$ cat src/rtl/mem_wb_pkg.sv
// Shared pipeline-register constants, the write-back bundle type, and the
// stall/flush decode used by every pipeline register.
package mem_wb_pkg;

    localparam int unsigned REG_ADDR_W = 5;
    localparam int unsigned WORD_W     = 32;
    localparam int unsigned STALL_W    = 6;

    localparam int unsigned STALL_MEM  = 4;
    localparam int unsigned STALL_WB   = 5;

    localparam logic [REG_ADDR_W-1:0] NOP_REG   = '0;
    localparam logic [WORD_W-1:0]     ZERO_WORD = '0;

    // Everything the writeback stage consumes, grouped so that capture,
    // hold and bubble are each one assignment.
    typedef struct packed {
        logic [REG_ADDR_W-1:0] wd;
        logic                  wreg;
        logic [WORD_W-1:0]     wdata;
        logic                  whilo;
        logic [WORD_W-1:0]     hi;
        logic [WORD_W-1:0]     lo;
    } wb_bundle_t;

    localparam wb_bundle_t WB_BUBBLE = '{
        wd:    NOP_REG,
        wreg:  1'b0,
        wdata: ZERO_WORD,
        whilo: 1'b0,
        hi:    ZERO_WORD,
        lo:    ZERO_WORD
    };

    typedef enum logic [1:0] {
        ACT_CAPTURE = 2'd0,
        ACT_BUBBLE  = 2'd1,
        ACT_HOLD    = 2'd2
    } stage_act_e;

    // Flush beats any stall. Upstream stalled while downstream runs means a
    // bubble; both stalled means hold. The illegal "WB stalled, MEM running"
    // combination falls through to capture.
    function automatic stage_act_e stage_action(input logic flush,
                                                input logic stall_up,
                                                input logic stall_dn);
        if (flush)
            return ACT_BUBBLE;
        if (stall_up && !stall_dn)
            return ACT_BUBBLE;
        if (stall_up)
            return ACT_HOLD;
        return ACT_CAPTURE;
    endfunction

endpackage

$ cat src/rtl/mem_wb.sv
// MEM -> WB pipeline register with stall/flush handling and a retired
// write-back counter for debug/performance readout.
module mem_wb
    import mem_wb_pkg::*;
#(
    parameter int unsigned CNT_W = 32
) (
    input  logic             clk,
    input  logic             rst,
    input  logic [5:0]       stall,
    input  logic             flush,
    input  logic [4:0]       mem_wd,
    input  logic             mem_wreg,
    input  logic [31:0]      mem_wdata,
    input  logic             mem_whilo,
    input  logic [31:0]      mem_hi,
    input  logic [31:0]      mem_lo,
    output logic [4:0]       wb_wd,
    output logic             wb_wreg,
    output logic [31:0]      wb_wdata,
    output logic             wb_whilo,
    output logic [31:0]      wb_hi,
    output logic [31:0]      wb_lo,
    output logic [CNT_W-1:0] retire_cnt
);

    wb_bundle_t       wb_d, wb_q;
    wb_bundle_t       mem_bundle;
    logic [CNT_W-1:0] cnt_d, cnt_q;
    stage_act_e       act;
    logic             unused_stall_lo;

    // Only the MEM and WB stall bits matter to this stage.
    assign unused_stall_lo = ^stall[STALL_MEM-1:0];

    // Gather the MEM-stage request and decode what this edge should do.
    always_comb begin
        mem_bundle = '{
            wd:    mem_wd,
            wreg:  mem_wreg,
            wdata: mem_wdata,
            whilo: mem_whilo,
            hi:    mem_hi,
            lo:    mem_lo
        };
        act = stage_action(flush, stall[STALL_MEM], stall[STALL_WB]);
    end

    // Next bundle, and count the presented write-back if WB consumes it.
    always_comb begin
        wb_d  = wb_q;
        cnt_d = cnt_q;
        unique case (act)
            ACT_CAPTURE: wb_d = mem_bundle;
            ACT_BUBBLE:  wb_d = WB_BUBBLE;
            ACT_HOLD:    wb_d = wb_q;
            default:     wb_d = wb_q;
        endcase
        if ((wb_q.wreg || wb_q.whilo) && !stall[STALL_WB])
            cnt_d = cnt_q + CNT_W'(1);
    end

    // State registers with synchronous reset.
    always_ff @(posedge clk) begin
        if (rst) begin
            wb_q  <= WB_BUBBLE;
            cnt_q <= '0;
        end else begin
            wb_q  <= wb_d;
            cnt_q <= cnt_d;
        end
    end

    assign wb_wd      = wb_q.wd;
    assign wb_wreg    = wb_q.wreg;
    assign wb_wdata   = wb_q.wdata;
    assign wb_whilo   = wb_q.whilo;
    assign wb_hi      = wb_q.hi;
    assign wb_lo      = wb_q.lo;
    assign retire_cnt = cnt_q;

endmodule

$ cat config.mk
export PLATFORM = ihp-sg13g2
export DESIGN_NAME = mem_wb
export DESIGN_NICKNAME = d
export VERILOG_FILES = /design/src/rtl/mem_wb_pkg.sv /design/src/rtl/mem_wb.sv
export SDC_FILE = /design/constraint.sdc
export NUM_CORES = 1
export LEC_CHECK = 0
export BUFFER_PORTS_ARGS = -buffer_cell sg13g2_buf_2
export CAP_MARGIN = 25
export CORE_AREA = 30 30 161 294
export CTS_CLUSTER_DIAMETER = 150
export CTS_CLUSTER_SIZE = 5
export DETAILED_ROUTE_END_ITERATION = 16
export DIE_AREA = 0 0 191 324
export SYNTH_ARGS = -nofsm -noshare
export SYNTH_HDL_FRONTEND = slang
export SYNTH_SLANG_ARGS = --single-unit
$ cat constraint.sdc
create_clock -name clk -period 2.3 [get_ports clk]
set_input_delay 0.46 -clock clk [delete_from_list [all_inputs] [get_ports clk]]
set_output_delay 0.46 -clock clk [all_outputs]
set_load 0.005 [all_outputs]
==> results of run 1 <==
[worst min-delay path by stage]
stage | start | depth (start not counted) | slack [ns] | to
2_1_floorplan | wb_hi[0] | 2 | 0.29 | wb_hi[0]
3_3_place_gp | wb_lo[30] | 2 | 0.29 | wb_lo[30]
3_5_place_dp | wb_hi[29] | 2 | 0.29 | wb_hi[29]
4_1_cts | mem_hi[26] | 3 | 0.25 | wb_hi[26]
5_1_grt | mem_hi[26] | 3 | 0.24 | wb_hi[26]
6_report | mem_hi[15] | 3 | 0.29 | wb_hi[15]
[flip-flops by register name, indices dropped and copies added, names as in the netlist]
register,cells
wb_wreg,1
wb_wd,5
wb_hi,32
wb_whilo,1
retire_cnt,32
wb_wdata,32
wb_lo,32
[layer usage]
| layer | up-vias | GRT usage | wire [um] |
|---|---|---|---|
| Metal1 | 2689 | - | - |
| Metal2 | 2201 | 0.148 | 14700 |
| Metal3 | 72 | 0.0972 | 13100 |
| Metal4 | 6 | 0 | 278 |
| Metal5 | - | 0 | 14 |
[power groups by stage]
stage	clock [W]	combinational, W	sequential, W
after global placement	0	0.000243	0.00328
after detailed placement	0	0.000245	0.00329
after floorplan	0	0.000100	0.00328
final	0.00293	0.000246	0.00326
after global routing	0.00311	0.000275	0.00326
after CTS	0.00298	0.000247	0.00326
[layout make-up]
cell class	instances	area [um2]
fillers	2075	19100
flip-flops and latches	135	6610
multi-input cells	329	3150
repair buffers	303	2670
clock buffers	49	1500
tie cells	135	980
inverters	8	43.5
clock inverters	7	38.1
[layout by cell type, fill, tap and decap left out, types with 7 or more instances in the layout]
cell type	instances
buf_2	245
nor2_1	140
dfrbpq_1	135
tiehi	135
a22oi_1	103
buf_1	56
buf_8	34
xnor2_1	23
buf_16	16
inv_1	15
nor4_1	11
nand4_1	10
nand2_1	9
xor2_1	7
[kinds of logic (layout without fill, tap and decap cells)]
family	count (synthesis)	after routing	synth area share
compound gates	107	107	0.114
xor+xnor	30	30	0.0431
buf+inv	49	367	0.0338
flops	135	135	0.655
other cells	1	135	0.000718
simple gates	192	192	0.154
[per-stage QoR]
| stage | setup slack [ns] | power, W | utilization | hold WS, ns | std cells |
|---|---|---|---|---|---|
| after global routing | 0.608 | 0.00665 | 0.440 | 0.240 | 966 |
| after global placement | 0.558 | 0.00353 | 0.395 | 0.290 | 910 |
| final | 0.795 | 0.00644 | 0.440 | 0.286 | 966 |
| after floorplan | 0.974 | 0.00338 | - | 0.289 | 648 |
| after CTS | 0.774 | 0.00649 | 0.440 | 0.249 | 966 |
| after detailed placement | 0.543 | 0.00353 | 0.395 | 0.294 | 910 |
[worst min-delay path, cell delays in order]
cell	delay, ns
buf_2	0.06
a22oi_1	0.07
nor2_1	0.04
==> impl_metrics.py, run 1 <==
metrics = {
    "floorplanning": {
        "io_pins": 247,
        "die_w_um": 191,
        "rows": 69,
        "die_area_um2": 61900,
        "start_util": 0.297,
        "n_tap_cell": 0,
        "die_h_um": 324,
        "core_area_um2": 34100,
    },
    "logic_synthesis": {
        "synth_top_area_cell": "dfrbpq_1",
        "netlist_top_cells_count": "140 x nor2_1, 135 x dfrbpq_1, 103 x a22oi_1, 41 x buf_1, 23 x xnor2_1",
        "ys_seq_elements": 135,
        "yosys-top-cells-area": "dfrbpq_1 65%, a22oi_1 11%, nor2_1 10%, xnor2_1 3.3%, buf_1 2.9%",
        "syn_inst": 514,
        "synth_ff_type": "dfrbpq_1",
        "synth_area_um2": 10100,
        "yosysMostFrequentCell": "nor2_1",
        "yosysWarningCount": 1,
        "avgSynthCellArea_um2": 19.7,
        "ys_seq_area_frac": 0.655,
        "synth_top_area_frac": 0.655,
        "synth.distinct_cells": 24,
    },
    "worst_setup_path": {
        "ff2ff_path_depth": 7,
        "path_delay_family": "simple AND/OR/NAND/NOR gates",
        "startpoint_type": "register",
        "r2r_end": "retire_cnt[24]",
        "r2r-start": "retire_cnt[3]",
        "critical_path_buf_inv_count": 2,
        "cp.depth": 7,
        "crit_required_ns": 2.55,
        "crit_path_frequent_cell": "buf_1",
        "cp-end-kind": "register",
        "cp_slowest_cell": "nand4_1",
        "path_cells": "nand4_1 > or4_1 > buf_1 > buf_1 > nor4_1 > xnor2_1 > nor2_1",
        "cp-endpoint": "retire_cnt[24]",
        "cp_max_fo": 8,
        "cpPeakStageDelay_ns": 0.26,
        "path_class": "reg2reg",
        "reg2reg_slack_ns": 0.80,
        "cp-startpoint": "retire_cnt[3]",
        "worstPathArrival_ns": 1.75,
    },
    "global_route": {
        "grt_first_pass_wirelength_um": 40100,
        "grt_start_max_net_pins": 17,
        "grt_overflow": 0,
        "antenna_found_initial": 0,
        "grt_pass1_vias": 5182,
        "gr-usage-all-layers": 0.0603,
    },
    "sta": {
        "fmax_mhz": 664,
        "setup_violations": 0,
        "fin_setup_tns_ns": 0,
        "drv_slew": 0,
        "finalHoldViolCount": 0,
        "finalClockSkew_ns": 0.00414,
        "final.min_clock_period_ns": 1.50,
        "drv_fanout": 1,
        "min_period_over_period": 0.654,
        "rsz0062_at_grt": "false",
        "tightest_slew_ns": 0.356,
        "slew_headroom": 0.858,
    },
    "clock_tree": {
        "htreeDepth": 5,
        "ctsResizeCount": 0,
        "numCtsBuffers": 49,
        "clkTransAtPathRegs_ns": 0.03,
        "cts_hold_buffers": 0,
        "cts_sinks": 135,
        "worstSkewPairLatency_ns": 0.37,
        "cts_root_buf": "buf_8",
        "cts_setup_buffers": 0,
        "cts_max_path_buffers": 3,
        "cts_tree": "done",
    },
    "final_layout": {
        "num_antenna_cells": 0,
        "syn2layout_area_growth_pct": 48.3,
        "drive_gt1_frac": 0.311,
        "fin_area_um2": 15000,
        "nNetsFinal": 1073,
    },
    "power_and_ir_drop": {
        "seqPwrFrac": 0.506,
        "comb_power_share": 0.038,
        "power.switching_w": 0.00102,
        "ir_drop_v": 0.00906,
        "sw_frac_of_total": 0.158,
        "internal_power_w": 0.00542,
        "powerDensity_nw_per_um2": 429,
        "pwr-share-clk": 0.455,
        "leakage_nw": 1280,
    },
    "flow_run": {
        "maxCapViolations": 0,
    },
    "route": {
        "drt-initial-drc-count": 180,
        "drt.antenna.violating_nets": 0,
        "drt_pass1_iterations": 4,
        "avgViaCountPerCell": 5.14,
        "remaining_drc_errors": 0,
        "routed_wl_um": 28100,
        "wl_per_cell_um": 29.1,
        "dr_total_vias": 4968,
    },
    "outcome": {
        "violations": "fanout limit",
        "outcome": "complete, but fails checks",
    },
    "placed_design": {
        "io_buffer_count": 242,
        "dp_hpwl_um": 22900,
        "placed_area_um2": 13500,
        "gp_congestion": 0.602,
    },
    "hold_path": {
        "hold_path_class": "in2reg",
    },
}
Note: power is estimated with default switching activity, not from simulation.
==> run 2, diff against run 1 <==
==> constraint.sdc (replaced) <==
create_clock -name clk -period 1.5 [get_ports clk]
set_input_delay 0.3 -clock clk [delete_from_list [all_inputs] [get_ports clk]]
set_output_delay 0.3 -clock clk [all_outputs]
set_load 0.005 [all_outputs]
==> run 2 against run 1 <==
The flow still finishes with violations (fanout limit). Worst setup slack got worse by 0.61 ns. Non-clock buffer count rose by 13. Fmax is 15% higher. Core utilization up 0.37 points. Clock-buffer cell count is the same. Register-to-register slack got worse by 0.61 ns. Via count shrank 0.91%. Power up 54%. Clock skew up 0.0011 ns. Die area unchanged. Largest power group unchanged. Highest routed layer is now Metal4.
==> impl_metrics.py, run 2 (synthesized netlist as in run 1, its figures left out) <==
metrics = {
    "outcome": {
        "outcome": "complete, but fails checks",
        "violations": "fanout limit",
    },
    "sta": {
        "setup_violations": 0,
        "final.min_clock_period_ns": 1.31,
        "rsz0062_at_grt": "false",
        "tightest_slew_ns": 0.268,
        "fin_setup_tns_ns": 0,
        "finalClockSkew_ns": 0.00521,
        "slew_headroom": 0.893,
        "min_period_over_period": 0.876,
        "finalHoldViolCount": 0,
        "fmax_mhz": 761,
        "drv_fanout": 1,
        "drv_slew": 0,
    },
    "worst_setup_path": {
        "worstPathArrival_ns": 1.56,
        "cp_slowest_cell": "nand4_1",
        "cp_max_fo": 5,
        "path_cells": "nand4_1 > buf_1 > or2_2 > nor4_1 > xnor2_1 > nor2_1",
        "startpoint_type": "register",
        "cpPeakStageDelay_ns": 0.25,
        "critical_path_buf_inv_count": 1,
        "path_delay_family": "simple AND/OR/NAND/NOR gates",
        "crit_required_ns": 1.75,
        "cp-end-kind": "register",
        "path_class": "reg2reg",
    },
    "floorplanning": {
        "die_h_um": 324,
        "rows": 69,
        "io_pins": 247,
        "n_tap_cell": 0,
        "core_area_um2": 34100,
        "die_w_um": 191,
        "start_util": 0.297,
        "die_area_um2": 61900,
    },
    "global_route": {
        "grt_first_pass_wirelength_um": 40700,
        "top_usage_layer": "Metal2",
        "grt_start_max_net_pins": 17,
        "antenna_found_initial": 0,
        "gr-usage-all-layers": 0.0607,
        "grt_use_metal4": 0.000848,
        "grt_overflow": 0,
        "grt_pass1_vias": 5280,
        "use_metal2": 0.150,
        "metal3_usage": 0.0969,
    },
    "clock_tree": {
        "numCtsBuffers": 49,
        "cts_hold_buffers": 0,
        "cts_root_buf": "buf_8",
        "cts_sinks": 135,
        "cts_tree": "done",
        "cts_setup_buffers": 0,
        "cts_max_path_buffers": 3,
        "ctsResizeCount": 0,
        "clkTransAtPathRegs_ns": 0.03,
        "worstSkewPairLatency_ns": 0.37,
        "htreeDepth": 5,
    },
    "hold_path": {
        "hold_path_class": "in2reg",
    },
    "route": {
        "dr_total_vias": 4923,
        "drt-initial-drc-count": 196,
        "avgViaCountPerCell": 5.03,
        "remaining_drc_errors": 0,
        "metal4WireLength_um": 347,
        "wl_per_cell_um": 29.0,
        "metal2Wirelength_um": 14900,
        "drt_pass1_iterations": 4,
        "drt.antenna.violating_nets": 0,
        "wl_metal3_um": 13100,
        "routed_wl_um": 28400,
    },
    "final_layout": {
        "final_core_util": 0.444,
        "syn2layout_area_growth_pct": 49.6,
        "most-common-layout-cells": "250 x buf_2, 140 x nor2_1, 135 x dfrbpq_1, 135 x tiehi, 103 x a22oi_1",
        "final_common_cell": "buf_2",
        "fillerInstances": 2113,
        "num_antenna_cells": 0,
        "drive_gt1_frac": 0.314,
        "nNetsFinal": 1086,
    },
    "power_and_ir_drop": {
        "ir_drop_v": 0.00690,
        "powerDensity_nw_per_um2": 654,
        "leakage_nw": 1260,
    },
    "placed_design": {
        "gp_congestion": 0.606,
        "io_buffer_count": 242,
        "dp_hpwl_um": 23000,
    },
    "flow_run": {
        "maxCapViolations": 0,
    },
}
-- run 2: cell types whose count changed in the layout (fill, tap and decap cells not counted) --
cell and change:
buf_4 +1, buf_1 +6, buf_8 +1, buf_2 +5
-- run 2: layer usage --
| layer | up-vias | share of wire |
|---|---|---|
| Metal4 | 0 | 0.012 |
| Metal2 | 2177 | 0.53 |
| Metal1 | 2724 | - |
| Metal5 | - | 0 |
| Metal3 | 22 | 0.46 |
-- run 2: final cells by class --
class	instances	area, um2	area share
multi-input combinational	329	3150	0.208
sequential	135	6610	0.437
clock buffer	49	1500	0.0995
inverter	8	43.5	0.00288
clock inverter	7	38.1	0.00252
timing repair buffer	316	2790	0.185
tie	135	980	0.0648
-- run 2: where the power goes --
part / total (W) / internal [W] / switching (W)
combinational: 0.000384 / 0.000174 / 0.000210
sequential: 0.00500 / 0.00497 / 0.0000245
clock: 0.00451 / 0.00317 / 0.00134
total: 0.00989 / 0.00832 / 0.00157
-- run 2: stage by stage --
| stage | worst slack, ns | power (W) | std cells | area (um2) | hold WS, ns |
|---|---|---|---|---|---|
| 3_3_place_gp | 0.113 | 0.00542 | 923 | 13600 | 0.290 |
| 5_1_grt | 0.0543 | 0.0102 | 979 | 15100 | 0.0810 |
| 4_1_cts | 0.177 | 0.00998 | 979 | 15100 | 0.0834 |
| 2_1_floorplan | 0.216 | 0.00519 | 648 | 11100 | 0.289 |
| 6_report | 0.186 | 0.00989 | 979 | 15100 | 0.127 |
| 3_5_place_dp | 0.116 | 0.00542 | 923 | 13600 | 0.294 |
-- run 2: worst paths after layout --
check / end / slack (ns) / cells past startpoint / startpoint
setup / recovery: retire_cnt[20] / 0.19 / 6 / retire_cnt[10]
setup reg to reg: retire_cnt[20] / 0.19 / 6 / retire_cnt[10]
hold reg to reg: wb_wdata[21] / 0.30 / 2 / wb_wdata[21]
hold / removal: wb_hi[24] / 0.13 / 3 / mem_hi[24]
-- run 2: tightest hold or removal path, stage by stage --
cell	delay (ns)
buf_2	0.06
a22oi_1	0.07
nor2_1	0.04
==> run 3, diff against run 2 <==
--- a/config.mk
+++ b/config.mk
@@ -8,6 +8,7 @@
 export BUFFER_PORTS_ARGS = -buffer_cell sg13g2_buf_2
 export CAP_MARGIN = 25
 export CORE_AREA = 30 30 161 294
+export CTS_BUF_LIST = sg13g2_buf_4
 export CTS_CLUSTER_DIAMETER = 150
 export CTS_CLUSTER_SIZE = 5
 export DETAILED_ROUTE_END_ITERATION = 16
==> run 3 against run 2 <==
Critical path depth unchanged. Clock power decreased by 52%. Routed wire length decreased by 0.56%. Combinational power about the same. Core utilization decreased by 2.3 points. The flow still finishes with violations (fanout limit). Clock-buffer cell count unchanged. Non-clock buffer count unchanged. Largest power group unchanged.
==> impl_metrics.py, run 3 (synthesized netlist as in run 1, its figures left out) <==
metrics = {
    "global_route": {
        "grt_pass1_vias": 5263,
        "gr-usage-all-layers": 0.0607,
        "grt_overflow": 0,
        "grt_first_pass_wirelength_um": 40700,
        "antenna_found_initial": 0,
        "grt_start_max_net_pins": 17,
    },
    "hold_path": {
        "hold_path_class": "in2reg",
        "hold_path_end": "wb_wdata[29]",
        "hold_path_depth": 3,
        "worstHoldStart": "mem_wdata[29]",
    },
    "route": {
        "routed_wl_um": 28200,
        "drt_pass1_iterations": 4,
        "drt.antenna.violating_nets": 0,
        "avgViaCountPerCell": 5.04,
        "remaining_drc_errors": 0,
        "drt-initial-drc-count": 202,
        "wl_per_cell_um": 28.8,
        "dr_total_vias": 4939,
    },
    "placed_design": {
        "gp_congestion": 0.606,
        "dp_cells": 923,
        "dp_hpwl_um": 23000,
        "io_buffer_count": 242,
        "placed_area_um2": 13600,
    },
    "worst_setup_path": {
        "worstPathArrival_ns": 1.61,
        "crit_required_ns": 1.78,
        "cp_max_fo": 5,
        "cp_slowest_cell": "nand4_1",
        "startpoint_type": "register",
        "path_class": "reg2reg",
        "r2r_end": "retire_cnt[20]",
        "r2r-start": "retire_cnt[10]",
        "critical_path_buf_inv_count": 1,
        "cpPeakStageDelay_ns": 0.27,
        "reg2reg_slack_ns": 0.16,
        "ff2ff_path_depth": 6,
        "cp-end-kind": "register",
        "path_cells": "nand4_1 > buf_1 > or2_2 > nor4_1 > xnor2_1 > nor2_1",
        "path_delay_family": "simple AND/OR/NAND/NOR gates",
    },
    "sta": {
        "hold_ws_ns": 0.102,
        "fmax_mhz": 748,
        "setup_violations": 0,
        "tightest_slew_ns": 0.266,
        "drv_fanout": 1,
        "slew_headroom": 0.894,
        "finalHoldViolCount": 0,
        "drv_slew": 0,
        "min_period_over_period": 0.892,
        "fin_setup_tns_ns": 0,
        "final.min_clock_period_ns": 1.34,
        "finalClockSkew_ns": 0.0123,
        "rsz0062_at_grt": "false",
    },
    "floorplanning": {
        "die_w_um": 191,
        "core_area_um2": 34100,
        "die_area_um2": 61900,
        "die_h_um": 324,
        "rows": 69,
        "n_tap_cell": 0,
        "start_util": 0.297,
        "io_pins": 247,
    },
    "power_and_ir_drop": {
        "leakage_nw": 1280,
        "ir_drop_v": 0.00578,
        "powerDensity_nw_per_um2": 526,
    },
    "clock_tree": {
        "cts_sinks": 135,
        "ctsResizeCount": 0,
        "clkTransAtPathRegs_ns": 0.04,
        "cts_tree": "done",
        "cts_hold_buffers": 0,
        "numCtsBuffers": 49,
        "htreeDepth": 5,
        "cts_max_path_buffers": 3,
        "cts_root_buf": "buf_4",
        "cts_setup_buffers": 0,
        "worstSkewPairLatency_ns": 0.39,
    },
    "final_layout": {
        "num_antenna_cells": 0,
        "fin_area_um2": 14300,
        "most-common-layout-cells": "250 x buf_2, 140 x nor2_1, 135 x dfrbpq_1, 135 x tiehi, 103 x a22oi_1",
        "drive_gt1_frac": 0.314,
        "final_common_cell": "buf_2",
        "syn2layout_area_growth_pct": 41.7,
        "nNetsFinal": 1086,
        "fin_cells": 979,
    },
    "outcome": {
        "outcome": "complete, but fails checks",
        "violations": "fanout limit",
    },
    "flow_run": {
        "maxCapViolations": 0,
    },
}
## run 3: cell types whose count changed in the layout (fill, tap and decap cells not counted)
cell    before  now
buf_4        2   51
buf_8       35    2
buf_16      16    0
## run 3: worst reg2reg max path, stage by stage (launching register included)
cell      delay [ns]
dfrbpq_1        0.23
nand4_1         0.27
buf_1           0.18
or2_2           0.17
nor4_1          0.20
xnor2_1         0.13
nor2_1          0.05
## run 3: report_power, final
part / internal, W / switching (W)
clock: 0.00120 / 0.000966
combinational: 0.000174 / 0.000209
sequential: 0.00496 / 0.0000242
total: 0.00634 / 0.00120
## run 3: per-layer routing
layer | wire length, um | vias up | GRT usage
Metal1 | - | 2716 | -
Metal2 | 14600 | 2183 | 0.149
Metal3 | 13200 | 38 | 0.0979
Metal4 | 393 | 2 | 0.000848
Metal5 | 7 | - | 0
## run 3: layout make-up
cell class,count,area (um2)
sequential,135,6610
multi-input combinational,329,3150
fill,2191,19700
clock buffer,49,711
timing repair buffer,316,2790
clock inverter,7,38.1
inverter,8,43.5
tie,135,980
## run 3: worst max path at each step
stage                     cells past startpoint              to            from
after floorplan                               5  retire_cnt[29]  retire_cnt[11]
after global placement                        8  retire_cnt[24]        stall[5]
after detailed placement                      8  retire_cnt[23]        stall[5]
after CTS                                     6  retire_cnt[27]  retire_cnt[10]
after global routing                          6  retire_cnt[20]   retire_cnt[9]
final                                         6  retire_cnt[20]  retire_cnt[10]
## run 3: per-stage QoR
| stage | total power (W) | worst slack [ns] | utilization |
|---|---|---|---|
| 2_1_floorplan | 0.00519 | 0.216 | - |
| 3_5_place_dp | 0.00542 | 0.116 | 0.399 |
| 3_3_place_gp | 0.00542 | 0.113 | 0.399 |
| 5_1_grt | 0.00782 | 0.0445 | 0.421 |
| 4_1_cts | 0.00761 | 0.161 | 0.421 |
| 6_report | 0.00754 | 0.163 | 0.421 |
